$ cat src/rtl/rr_request_encoder.sv
// Round-robin request encoder: picks one requester fairly and holds its grant
// until release, done pulse or hold timeout, then rotates priority past it.
//
// state   | meaning
// IDLE    | no grant; select the next requester from ptr when enabled
// GRANT   | grant active; watch for enable drop, done, request drop, timeout
// RELEASE | one forced gap cycle with no grant before returning to IDLE
module rr_request_encoder #(
    parameter int N_REQ    = 8,
    parameter int IDX_W    = 3,
    parameter int MAX_HOLD = 16
) (
    input  logic             clk,
    input  logic             rst_n,
    input  logic             enable,
    input  logic [N_REQ-1:0] req_i,
    input  logic             done_i,
    output logic [IDX_W-1:0] grant_idx_o,
    output logic             grant_valid_o,
    output logic             timeout_o
);

    localparam logic [1:0] S_IDLE    = 2'd0;
    localparam logic [1:0] S_GRANT   = 2'd1;
    localparam logic [1:0] S_RELEASE = 2'd2;

    localparam logic [7:0] HOLD_MAX = 8'(MAX_HOLD);

    logic [1:0]       state;
    logic [IDX_W-1:0] ptr;
    logic [7:0]       cnt;

    logic [IDX_W-1:0] sel;
    logic [IDX_W-1:0] k;
    logic             found;
    logic             rel_other;
    logic             rel_timeout;

    // First set request at or above ptr, wrapping modulo N_REQ.
    always_comb begin
        sel   = '0;
        k     = '0;
        found = 1'b0;
        for (int i = 0; i < N_REQ; i++) begin
            k = ptr + IDX_W'(i);
            if (!found && req_i[k]) begin
                sel   = k;
                found = 1'b1;
            end
        end
    end

    // Timeout only counts as the cause when no higher-priority release applies.
    always_comb begin
        rel_other   = !enable || done_i || !req_i[grant_idx_o];
        rel_timeout = !rel_other && (cnt == HOLD_MAX);
    end

    always_ff @(posedge clk or negedge rst_n) begin
        if (!rst_n) begin
            state         <= S_IDLE;
            ptr           <= '0;
            cnt           <= '0;
            grant_idx_o   <= '0;
            grant_valid_o <= 1'b0;
            timeout_o     <= 1'b0;
        end else begin
            timeout_o <= 1'b0;
            case (state)
                S_IDLE: begin
                    if (enable && found) begin
                        grant_idx_o   <= sel;
                        grant_valid_o <= 1'b1;
                        cnt           <= 8'd1;
                        state         <= S_GRANT;
                    end
                end
                S_GRANT: begin
                    if (rel_other || rel_timeout) begin
                        grant_valid_o <= 1'b0;
                        timeout_o     <= rel_timeout;
                        ptr           <= grant_idx_o + IDX_W'(1);
                        state         <= S_RELEASE;
                    end else if (cnt != HOLD_MAX) begin
                        cnt <= cnt + 8'd1;
                    end
                end
                S_RELEASE: begin
                    state <= S_IDLE;
                end
                default: begin
                    state         <= S_IDLE;
                    grant_valid_o <= 1'b0;
                end
            endcase
        end
    end

endmodule

$ cat config.mk
export PLATFORM = asap7
export DESIGN_NAME = rr_request_encoder
export DESIGN_NICKNAME = d
export VERILOG_FILES = /design/src/rtl/rr_request_encoder.sv
export SDC_FILE = /design/constraint.sdc
export NUM_CORES = 1
export LEC_CHECK = 0
export ABC_AREA = 1
export BUFFER_PORTS_ARGS = -buffer_cell BUFx3_ASAP7_75t_R
export CORE_ASPECT_RATIO = 0.8
export CORE_MARGIN = 2.5
export CORE_UTILIZATION = 50
export CORNER = BC
export DETAILED_ROUTE_END_ITERATION = 6
export GPL_ROUTABILITY_DRIVEN = 0
export PLACE_DENSITY_LB_ADDON = 0.15
export SYNTH_ARGS = -nofsm -noshare
export SYNTH_HDL_FRONTEND = slang
export SYNTH_SLANG_ARGS = --single-unit
$ cat constraint.sdc
# times in ps, capacitances in fF
create_clock -name clk -period 260 [get_ports clk]
set_input_delay 13 -clock clk [delete_from_list [all_inputs] [get_ports clk]]
set_output_delay 13 -clock clk [all_outputs]
set_load 0.5 [all_outputs]
==> metrics.md, run 1 <==
| Metric | Value |
|---|---|
| Core ar. | 59.8 µm² |
| Area growth syn-to-layout | 24.7% |
| Antenna-violating nets left | 0 |
| Inst Count DP | between 300 and 400 |
| Hold Path Class | in2async |
| Most instantiated library cell after synthesis | NOR2x1 |
| Syn_area_per_cell | around 0.12 µm² |
| Gr usage total | 0.0483 |
| Via count | ~2500 |
| Post-synth top area share | 0.214 |
| Fin crit share | 1.04 |
| # port buffers | 16 |
| RSZ-0062 raised after global routing | yes |
| Final setup margin | -10.6 ps |
| First DRT Iteration DRCs | 32 |
| # Max-Cap Violations | 0 |
| Clock period minus worst slack | ~270 ps |
| Worst EP required | 281 ps |
| Number of buffers created by CTS | 3 |
| Grt total ovfl | 0 |
| Final Instance Count excl. Fillers | approximately 410 |
| DRT M2 WL | ~320 µm |
| Final Hold Vio Count | 0 |
| Slew Limit Fails | 0 |
| Main flop type after synthesis | DFFASRHQNx1 |
| Slew at the pin with the worst max-slew slack | 57.7 ps |
| Rel. slew slack | 0.820 |
| Placement Cell Area | 38.2 µm² |
| CP endpoint kind | flip-flop |
| FF/Latch Area | 6.82 µm² |
| Pin count of the biggest net entering global routing | 19 |
| # DRC | 0 |
| Final setup violation count | 12 |
| Synth Cell Area | 31.9 µm² |
| CP arrival | 292 ps |
| Share of flip-flops with an asynchronous set or reset | 1.00 |
| Total length of routed M3 wires | ~280 µm |
| Largest cells by area after synthesis | DFFASRHQNx1 21%, NOR2x1 12%, NAND2x1 10% |
| N_diodes | 0 |
| CTS sink cnt | 18 |
| Die width | between 10 and 15 µm |
| Site Rows | 25 |
| Number of synthesized register bits | 18 |
| Vias in the first global route | 2247 |
| CTS tree | done |
| Area of the multi-input gates | between 20 and 25 µm² |
| Fill cells | 346 |
| Dpl ws | -4.81 ps |
| Violated checks | negative setup slack |
| Synth Warn # | 1 |
| Die Height | 12.1 µm |
| Skew final | 2.61 ps |
| HPWL after DPL | ~560 µm |
| Clk buf depth | 2 |
| Setup CP Type | reg2reg |
| First-pass GRT wire length | between 1 and 1.5 mm |
| DR vias/cell | 6.26 |
| Worst skew pair latency | roughly 33 ps |
| Layout Nets | 369 |
| Final Cell Area | 39.8 µm² |
| Status | finished with violations |
| M4 wire len | 60 µm |
| Routed length per instance | 1.67 µm |
| Initial core utilization | 0.533 |
| Post-route setup TNS | -80.1 ps |
| H-tree depth | 1 |
| Top cells by count, synth | 43 x NOR2x1, 38 x NAND2x1, 36 x INVx1 |
| DIE AREA | around 170 µm² |
| Post-synth cell types | 32 |
| Syn Inst Count | around 280 |
| First-pass DRT Iterations | 3 |
| Peak Freq | ~3700 MHz |
| Cell taking the most area after synthesis | DFFASRHQNx1 |
| Seq/Total Area, Yosys | 0.214 |
| Worst-path fanout max | 8 |
| Startpoint Class | flip-flop |
| I/O Pins | 17 |
| Clock slew at reported path FFs | 22 ps |
| Layout cell share with drive strength beyond 1 | 0.330 |
| Routed wire length | 675 µm |
| Clock root buffer | BUFx2 |
-- placed cells by master (no fill, tap or decap), types with 13 or more instances in the layout --
master / instances
NOR2x1: 42
TIEHIx1: 18
AO21x1: 16
INVx1: 36
DFFASRHQNx1: 18
AOI21x1: 27
NAND2x1: 37
OAI21x1: 17
BUFx3: 54
AND3x1: 13
-- cell type report --
| cell class | count | share of cell area |
|---|---|---|
| well taps | 50 | 0.0367 |
| flip-flops and latches | 18 | 0.172 |
| inverters | 40 | 0.0469 |
| multi-input cells | 210 | 0.556 |
| repair buffers | 66 | 0.163 |
| clock buffers | 3 | 0.00550 |
| tie cells | 18 | 0.0198 |
-- flip-flops by register name, indices dropped and copies added, names as in the netlist --
signal	flops
state	2
cnt	8
grant_idx_o	3
ptr	3
grant_valid_o	1
timeout_o	1
-- through the flow --
step	hold WS, ps	utilization
2_1_floorplan	-3.90	-
3_3_place_gp	16.6	0.640
3_5_place_dp	16.8	0.640
4_1_cts	6.76	0.656
5_1_grt	5.32	0.665
6_report	5.62	0.665
-- logic make-up (layout without fill, tap and decap cells) --
group                  after synthesis  count (layout)  synth area share
flip-flops                          18              18             0.214
other                                1              18           0.00137
AO/OA/AOI/OAI                       74              74             0.256
AND/OR/NAND/NOR                    128             128             0.392
XOR/XNOR                             8               8            0.0407
buffers and inverters               48             109            0.0961
-- metal layers --
metal	vias to the layer above	GRT usage	share of wire
M1	1024	-	-
M2	1357	0.135	0.48
M3	143	0.0778	0.41
M4	12	0.0130	0.089
M5	0	0.00808	0.025
M6	0	0	0
M7	-	0	0
-- final timing paths --
check | slack (ps) | end | cells past startpoint | from
max in group asynchronous | 241 | grant_idx_o[1] | 3 | rst_n
hold / removal | 6 | cnt[6] | 3 | rst_n
setup / recovery | -11 | cnt[1] | 12 | ptr[0]
min in group clk | 13 | state[0] | 4 | enable
hold reg to reg | 47 | grant_valid_o | 2 | grant_valid_o
setup reg to reg | -11 | cnt[1] | 12 | ptr[0]
-- critical path, stage by stage, from the launching register on --
cell	delay, ps
DFFASRHQNx1	48
BUFx6f	20
XOR2x2	34
OAI21x1	17
AOI21x1	14
NOR2x2	14
NAND3x2	18
NOR3x2	13
NAND2x2	10
OAI21x1	16
BUFx6f	22
AO21x1	18
NAND2x1	8
-- repair_timing --
action                                  4_1_cts  5_1_grt
endpoints found under the setup margin       12       12
pin swaps                                     5        2
resized for setup                             1        5
gates cloned                                  0        1
hold buffers                                  2        0
setup buffers                                 5        2
endpoints found under the hold margin        18        0
Power of run 1 is not shown: default switching activity piles up to over one toggle a cycle in this logic, so the estimate is an artifact.
==> inputs of run 2 (changes only) <==
- ABC_AREA: 1 -> 0
- CAP_MARGIN: unset -> 15
==> run 2 against run 1 <==
Against the previous run:
- the flow still finishes with violations (negative setup slack)
- first-iteration DRC count rose to 3.3 times the previous value
- flip-flop and latch count did not move
- global-route usage fell by 0.22 points
- synthesized cell count fell by 16%
- worst setup slack improved by 4.5 ps
- synthesized area fell by 11%
- critical endpoint is now grant_idx_o[0]
- largest cell class unchanged
==> metrics.md, run 2 <==
| Metric | Value |
|---|---|
| Status | finished with violations |
| Violated checks | negative setup slack |
| Most instantiated library cell after synthesis | INVx1 |
| I/O Pins | 17 (unchanged) |
| Post-synth cell types | 40 (+25%) |
| Area of the multi-input gates | 18.8 µm² (-15%) |
| Via count | 2373 (-6.4%) |
| Worst skew pair latency | 34 ps (about the same) |
| Fill cells | 310 (-10%) |
| DIE AREA | 157 µm² (-7.1%) |
| VDD IR-drop max | 7.69 mV |
| RSZ-0062 raised after global routing | yes |
| Final setup margin | -6.07 ps (+4.50 ps) |
| Post-synth top area share | 0.242 (+0.0276) |
| Critical path startpoint | ptr[0] |
| Seq/Total Area, Yosys | 0.242 (+0.0276) |
| Final setup violation count | 8 (-4) |
| Most common cell after layout, fill and taps aside | BUFx3 |
| Reg2reg start | ptr[0] |
| Synth Warn # | 1 (unchanged) |
| First DRT Iteration DRCs | 104 (+230%) |
| Crit path max-delay cell type | DFFASRHQNx1 |
| Peak Freq | 3760 MHz (+1.7%) |
| DR vias/cell | 7.15 (+14%) |
| Worst-path fanout max | 29 (+21) |
| Syn Inst Count | 232 (-16%) |
| Share of flip-flops with an asynchronous set or reset | 1.00 (unchanged) |
| Number of buffers created by CTS | 3 (unchanged) |
| Core ar. | 53.9 µm² (-9.9%) |
| Most frequent cells in the layout | 34 x BUFx3, 27 x INVx1, 18 x NAND2x1, 18 x DFFASRHQNx1, 18 x TIEHIx1 |
| Slew at the pin with the worst max-slew slack | 58.0 ps (+0.317 ps) |
| Top Layer Used | M5 |
| Clock slew at reported path FFs | 23 ps (about the same) |
| First-pass GRT wire length | 964 µm (-12%) |
| Syn_area_per_cell | 0.122 µm² (+5.7%) |
| Rel. slew slack | 0.819 (-0.000990) |
| Worst Path Buf+Inv | 3 (+1) |
| Cell taking the most area after synthesis | DFFASRHQNx1 |
| H-tree depth | 1 (unchanged) |
| CTS tree | done |
| Synth Cell Area | 28.2 µm² (-11%) |
| Die Height | 11.7 µm (-3.5%) |
| Largest cells by area after synthesis | DFFASRHQNx1 24%, OA211x2 6.2%, NAND2x1 5.9% |
| # DRC | 0 (unchanged) |
| WHS | 4.55 ps (-1.07 ps) |
| FF/Latch Area | 6.82 µm² (unchanged) |
| Antenna-violating nets left | 0 (unchanged) |
| DRT M2 WL | 263 µm (-18%) |
| Clock root buffer | BUFx2 |
| Area growth syn-to-layout | 18.5% |
| CTS sink cnt | 18 (unchanged) |
| Pwr/cell area | 40200 nW/µm² |
| Worst EP required | 281 ps (about the same) |
| Register name with the most flops | cnt |
| # Max-Cap Violations | 0 (unchanged) |
| Hold Path Class | in2async |
| Routed length per instance | 1.85 µm (+11%) |
| Pin count of the biggest net entering global routing | 30 (+11) |
| M4 wire len | 78 µm (+30%) |
| Startpoint Class | flip-flop |
| Setup CP Type | reg2reg |
| Leakage | 0.0193 µW |
| Initial core utilization | 0.524 (-0.00936) |
| Inst Count DP | 326 (-17%) |
| R2R setup slack | -6 ps (+5 ps) |
| Placement Cell Area | 32.8 µm² (-14%) |
| HPWL after DPL | 504 µm (-9.2%) |
| CP cell instances | BUFx10, NAND2x1, OA21x2, BUFx3, AOI22x1, NAND2x1, AND5x2, BUFx3, AO32x1, OA22x2, OA21x2 |
| CP Capture Point | grant_idx_o[0] |
| CP arrival | 287 ps (-5 ps) |
| Clock period minus worst slack | 266 ps (-4.50 ps) |
| Die width | 13.4 µm (-3.8%) |
| N_diodes | 0 (unchanged) |
| Final Hold Vio Count | 0 (unchanged) |
| Gr usage total | 0.0461 (-0.00222) |
| Top Registers | cnt (8), grant_idx_o (3), ptr (3) |
| Max reg flops | 8 (unchanged) |
| Number of synthesized register bits | 18 (unchanged) |
| Max incr delay on CP | 45 ps (-3 ps) |
| Critical R2R Capture | grant_idx_o[0] |
| Top cells by count, synth | 27 x INVx1, 19 x NAND2x1, 18 x DFFASRHQNx1 |
| Site Rows | 24 (-4.0%) |
| Final Cell Area | 33.4 µm² (-16%) |
| Layout cell share with drive strength beyond 1 | 0.391 (+0.0613) |
| Vias in the first global route | 1953 (-13%) |
| Final Instance Count excl. Fillers | 332 (-18%) |
| Total length of routed M3 wires | 264 µm (-4.0%) |
| Layout Nets | 297 (-20%) |
| First-pass DRT Iterations | 2 (-1) |
| Reg2reg path depth | 11 (-1) |
| Levels on crit path | 11 (-1) |
| Routed wire length | 613 µm (-9.2%) |
| Main flop type after synthesis | DFFASRHQNx1 |
| Skew final | 2.93 ps (+0.324 ps) |
| CP endpoint kind | flip-flop |
| Slew Limit Fails | 0 (unchanged) |
| CP top delay family | compound AO/OA/AOI/OAI gates |
| Clk buf depth | 2 (unchanged) |
| Grt total ovfl | 0 (unchanged) |
| Fin crit share | 1.02 (-0.0173) |
| # port buffers | 16 (unchanged) |
run 2: cell count changes after synthesis, moves of 5 or more:
cell     change
OR3x1       +15
OA21x2       +5
AND4x1       +5
AOI21x1     -26
OA211x2     +15
INVx1        -9
NAND3x1      -5
NOR2x1      -37
NAND2x1     -19
OAI21x1      -6
run 2: cell families (layout without fill, tap and decap cells):
kind of cell | after synthesis | after routing | synth area share
other | 1 | 18 | 0.00155
XOR/XNOR | 3 | 3 | 0.0181
AO/OA/AOI/OAI | 82 | 82 | 0.348
AND/OR/NAND/NOR | 89 | 89 | 0.300
flip-flops | 18 | 18 | 0.242
buffers and inverters | 39 | 74 | 0.0914
run 2: per-layer routing:
layer,GRT usage,up-vias
M5,0.00417,0
M2,0.121,1295
M7,0,-
M4,0.0182,8
M6,0,0
M3,0.0791,147
M1,-,923
run 2: final cells by class:
type,count,area share
clock buffers,4,0.0118
inverters,29,0.0388
multi-input cells,174,0.563
flip-flops and latches,18,0.204
well taps,48,0.0418
tie cells,18,0.0235
repair buffers,41,0.117
run 2: what timing repair did:
action | in CTS | in global routing
setup buffers | 0 | 0
hold endpoints to repair | 18 | 0
resized for setup | 2 | 0
pin swaps | 1 | 0
hold buffers | 2 | 0
endpoints found under the setup margin | 3 | 9
run 2: worst min path at each step:
stage                       from        end  depth (start not counted)
final                      rst_n     ptr[2]                          3
after global routing       rst_n     cnt[1]                          3
after CTS                 done_i  timeout_o                          4
after detailed placement   rst_n     cnt[2]                          1
after global placement     rst_n     cnt[1]                          1
after floorplan            rst_n     cnt[0]                          0
run 2: worst register-to-register path: stages, from the launching register on:
cell         delay (ps)
DFFASRHQNx1          45
BUFx10               24
NAND2x1              23
OA21x2               20
BUFx3                16
AOI22x1              12
NAND2x1              16
AND5x2               29
BUFx3                15
AO32x1               20
OA22x2               17
OA21x2               15
run 2: power breakdown:
part | switching [µW] | internal, µW
Combinational | 519 | 552
Sequential | 49.5 | 160
Clock | 32.6 | 32.9
run 2: per-stage QoR:
step	utilization	total power (µW)	worst slack [ps]	setup TNS (ps)
after floorplan	-	1090	7.40	0
after global placement	0.608	1270	4.22	0
after detailed placement	0.608	1270	2.69	0
after CTS	0.621	1340	-0.170	-0.170
after global routing	0.621	1390	-8.18	-48.1
final	0.621	1350	-6.07	-29.0
Note: power is estimated with default switching activity, not from simulation.
==> inputs of run 3 (changes only) <==
- CELL_PAD_IN_SITES_DETAIL_PLACEMENT: unset -> 1
- CELL_PAD_IN_SITES_GLOBAL_PLACEMENT: unset -> 1
- CORE_MARGIN: 2.5 -> unset
- CORE_UTILIZATION: 50 -> 43
==> run 3 against run 2 <==
Against the previous run:
- the flow still finishes with violations (negative setup slack)
- wire length increased by 19%
- first-iteration DRC count decreased by 19%
- non-clock buffer count increased by 9
- highest routed layer unchanged
==> metrics.md, run 3 (same netlist as run 2, synthesis figures left out) <==
| Metric | Value |
|---|---|
| Clk buf depth | 2 (unchanged) |
| Most frequent cells in the layout | 41 x BUFx3, 27 x INVx1, 19 x NAND2x1 |
| First DRT Iteration DRCs | 84 (-19%) |
| Site Rows | 26 (+8.3%) |
| Layout cell share with drive strength beyond 1 | 0.408 (+0.0173) |
| VDD IR-drop max | 8.09 mV (+5.1%) |
| Setup CP Type | reg2reg |
| N_diodes | 0 (unchanged) |
| Routed wire length | 730 µm (+19%) |
| # Max-Cap Violations | 0 (unchanged) |
| Worst-path fanout max | 7 (-76%) |
| Hold Path Class | in2async |
| R2R setup slack | -5 ps (about the same) |
| I/O Pins | 17 (unchanged) |
| First-pass GRT wire length | 1.14 mm (+18%) |
| HPWL after DPL | 575 µm (+14%) |
| Reg2reg start | ptr[0] |
| Area of the multi-input gates | 18.9 µm² (+0.23%) |
| Core ar. | 63.3 µm² (+17%) |
| Gr usage total | 0.0868 (+0.0408) |
| Vias in the first global route | 2252 (+15%) |
| Top Registers | cnt (8), grant_idx_o (3), ptr (3) |
| Initial core utilization | 0.446 (-0.0779) |
| Violated checks | negative setup slack |
| Total power | 1430 µW (+6.5%) |
| # port buffers | 16 (unchanged) |
| Critical path startpoint | ptr[0] |
| Fin util | 0.544 (-0.0767) |
| Routed length per instance | 2.11 µm (+14%) |
| Final Hold Vio Count | 0 (unchanged) |
| RSZ-0062 raised after global routing | yes |
| CP endpoint kind | flip-flop |
| Area growth syn-to-layout | 22.0% |
| Status | finished with violations |
| Max reg flops | 8 (unchanged) |
| Final setup margin | -4.77 ps (+1.31 ps) |
| FF/Latch Area | 6.82 µm² (unchanged) |
| CP arrival | 286 ps (about the same) |
| Worst skew pair latency | 35 ps (about the same) |
| # DRC | 0 (unchanged) |
| Grt total ovfl | 0 (unchanged) |
| Pwr/cell area | 41600 nW/µm² (+3.4%) |
| Fin crit share | 1.02 (-0.00502) |
| Clock root buffer | BUFx2 |
| H-tree depth | 1 (unchanged) |
| Via count | 2521 (+6.2%) |
| First-pass DRT Iterations | 4 (+2) |
| DR vias/cell | 7.29 (+1.9%) |
| Pin count of the biggest net entering global routing | 28 (-6.7%) |
| Final setup violation count | 6 (-2) |
| CTS tree | done |
| Rel. slew slack | 0.764 (-0.0546) |
| Slew at the pin with the worst max-slew slack | 75.5 ps (+17.5 ps) |
| Most common cell after layout, fill and taps aside | BUFx3 |
| Inst Count DP | 333 (+2.1%) |
| DIE AREA | 102 µm² (-35%) |
| Clock slew at reported path FFs | 26 ps (+3 ps) |
| Clock period minus worst slack | 265 ps (-1.31 ps) |
| Number of buffers created by CTS | 3 (unchanged) |
| Skew final | 3.89 ps (+0.961 ps) |
| WHS | 2.65 ps (-1.91 ps) |
| CTS sink cnt | 18 (unchanged) |
| Startpoint Class | flip-flop |
| Slew Limit Fails | 0 (unchanged) |
| Fill cells | 484 (+56%) |
| Layout Nets | 307 (+3.4%) |
| Register name with the most flops | cnt |
| Final Instance Count excl. Fillers | 346 (+4.2%) |
| Antenna-violating nets left | 0 (unchanged) |
| Peak Freq | 3780 MHz (+0.49%) |
| Worst EP required | 281 ps (about the same) |
| Die Height | 9.25 µm (-21%) |
| Die width | 11.1 µm (-17%) |
| Leakage | 0.0199 µW (+2.8%) |
## run 3: cell types whose count changed in the layout (fill, tap and decap cells not counted), sizes merged
cell and delta:
AO21 +1, BUF +9
## run 3: area by class of cell
| class | instances | area share |
|---|---|---|
| well taps | 52 | 0.0440 |
| repair buffers | 50 | 0.138 |
| inverters | 29 | 0.0377 |
| tie cells | 18 | 0.0229 |
| multi-input cells | 175 | 0.548 |
| clock buffers | 4 | 0.0114 |
| flip-flops and latches | 18 | 0.198 |
## run 3: stage by stage
step | setup WS, ps | cell area (µm²) | TNS, ps
floorplan | 7.40 | 29.0 | 0
global placement | 0.670 | 33.1 | 0
detailed placement | -2.01 | 33.1 | -3.64
CTS | 0.232 | 33.7 | 0
global route | -5.77 | 34.4 | -31.1
finish | -4.77 | 34.4 | -13.3
## run 3: layer usage
metal  GRT usage  vias to the layer above  wire length (µm)
M3         0.156                      147               331
M2         0.238                     1417               328
M6             0                        0                 0
M5        0.0151                        0                12
M4        0.0141                       12                58
M7             0                        -                 0
M1             -                      945                 -
## run 3: report_power, final
group / switching, µW / internal [µW] / leakage [µW]
clock network: 35.3 / 33.0 / 0.000283
logic: 554 / 599 / 0.0176
registers: 51.8 / 160 / 0.00203
## run 3: critical path: stages, from the launching register on
cell	delay, ps
DFFASRHQNx1	55
BUFx10	25
NAND2x1	11
OA211x2	20
OR3x1	19
AND2x2	21
AND5x2	33
BUFx3	16
AO32x1	20
AO21x1	14
OA21x2	15
## run 3: what timing repair did
action                                  4_1_cts  5_1_grt
setup buffers                                 0        4
resized for setup                             0        5
hold buffers                                  2        0
hold endpoints to repair                     18        0
cloned                                        1        2
pin swaps                                     1        8
endpoints found under the setup margin        7       12
## run 3: worst paths after layout
path,end,cells after the start
max reg2reg,grant_idx_o[1],10
min reg2reg,grant_valid_o,1
min in group clk,timeout_o,4
max,grant_idx_o[1],10
min,state[1],3
max in group asynchronous,grant_idx_o[1],3
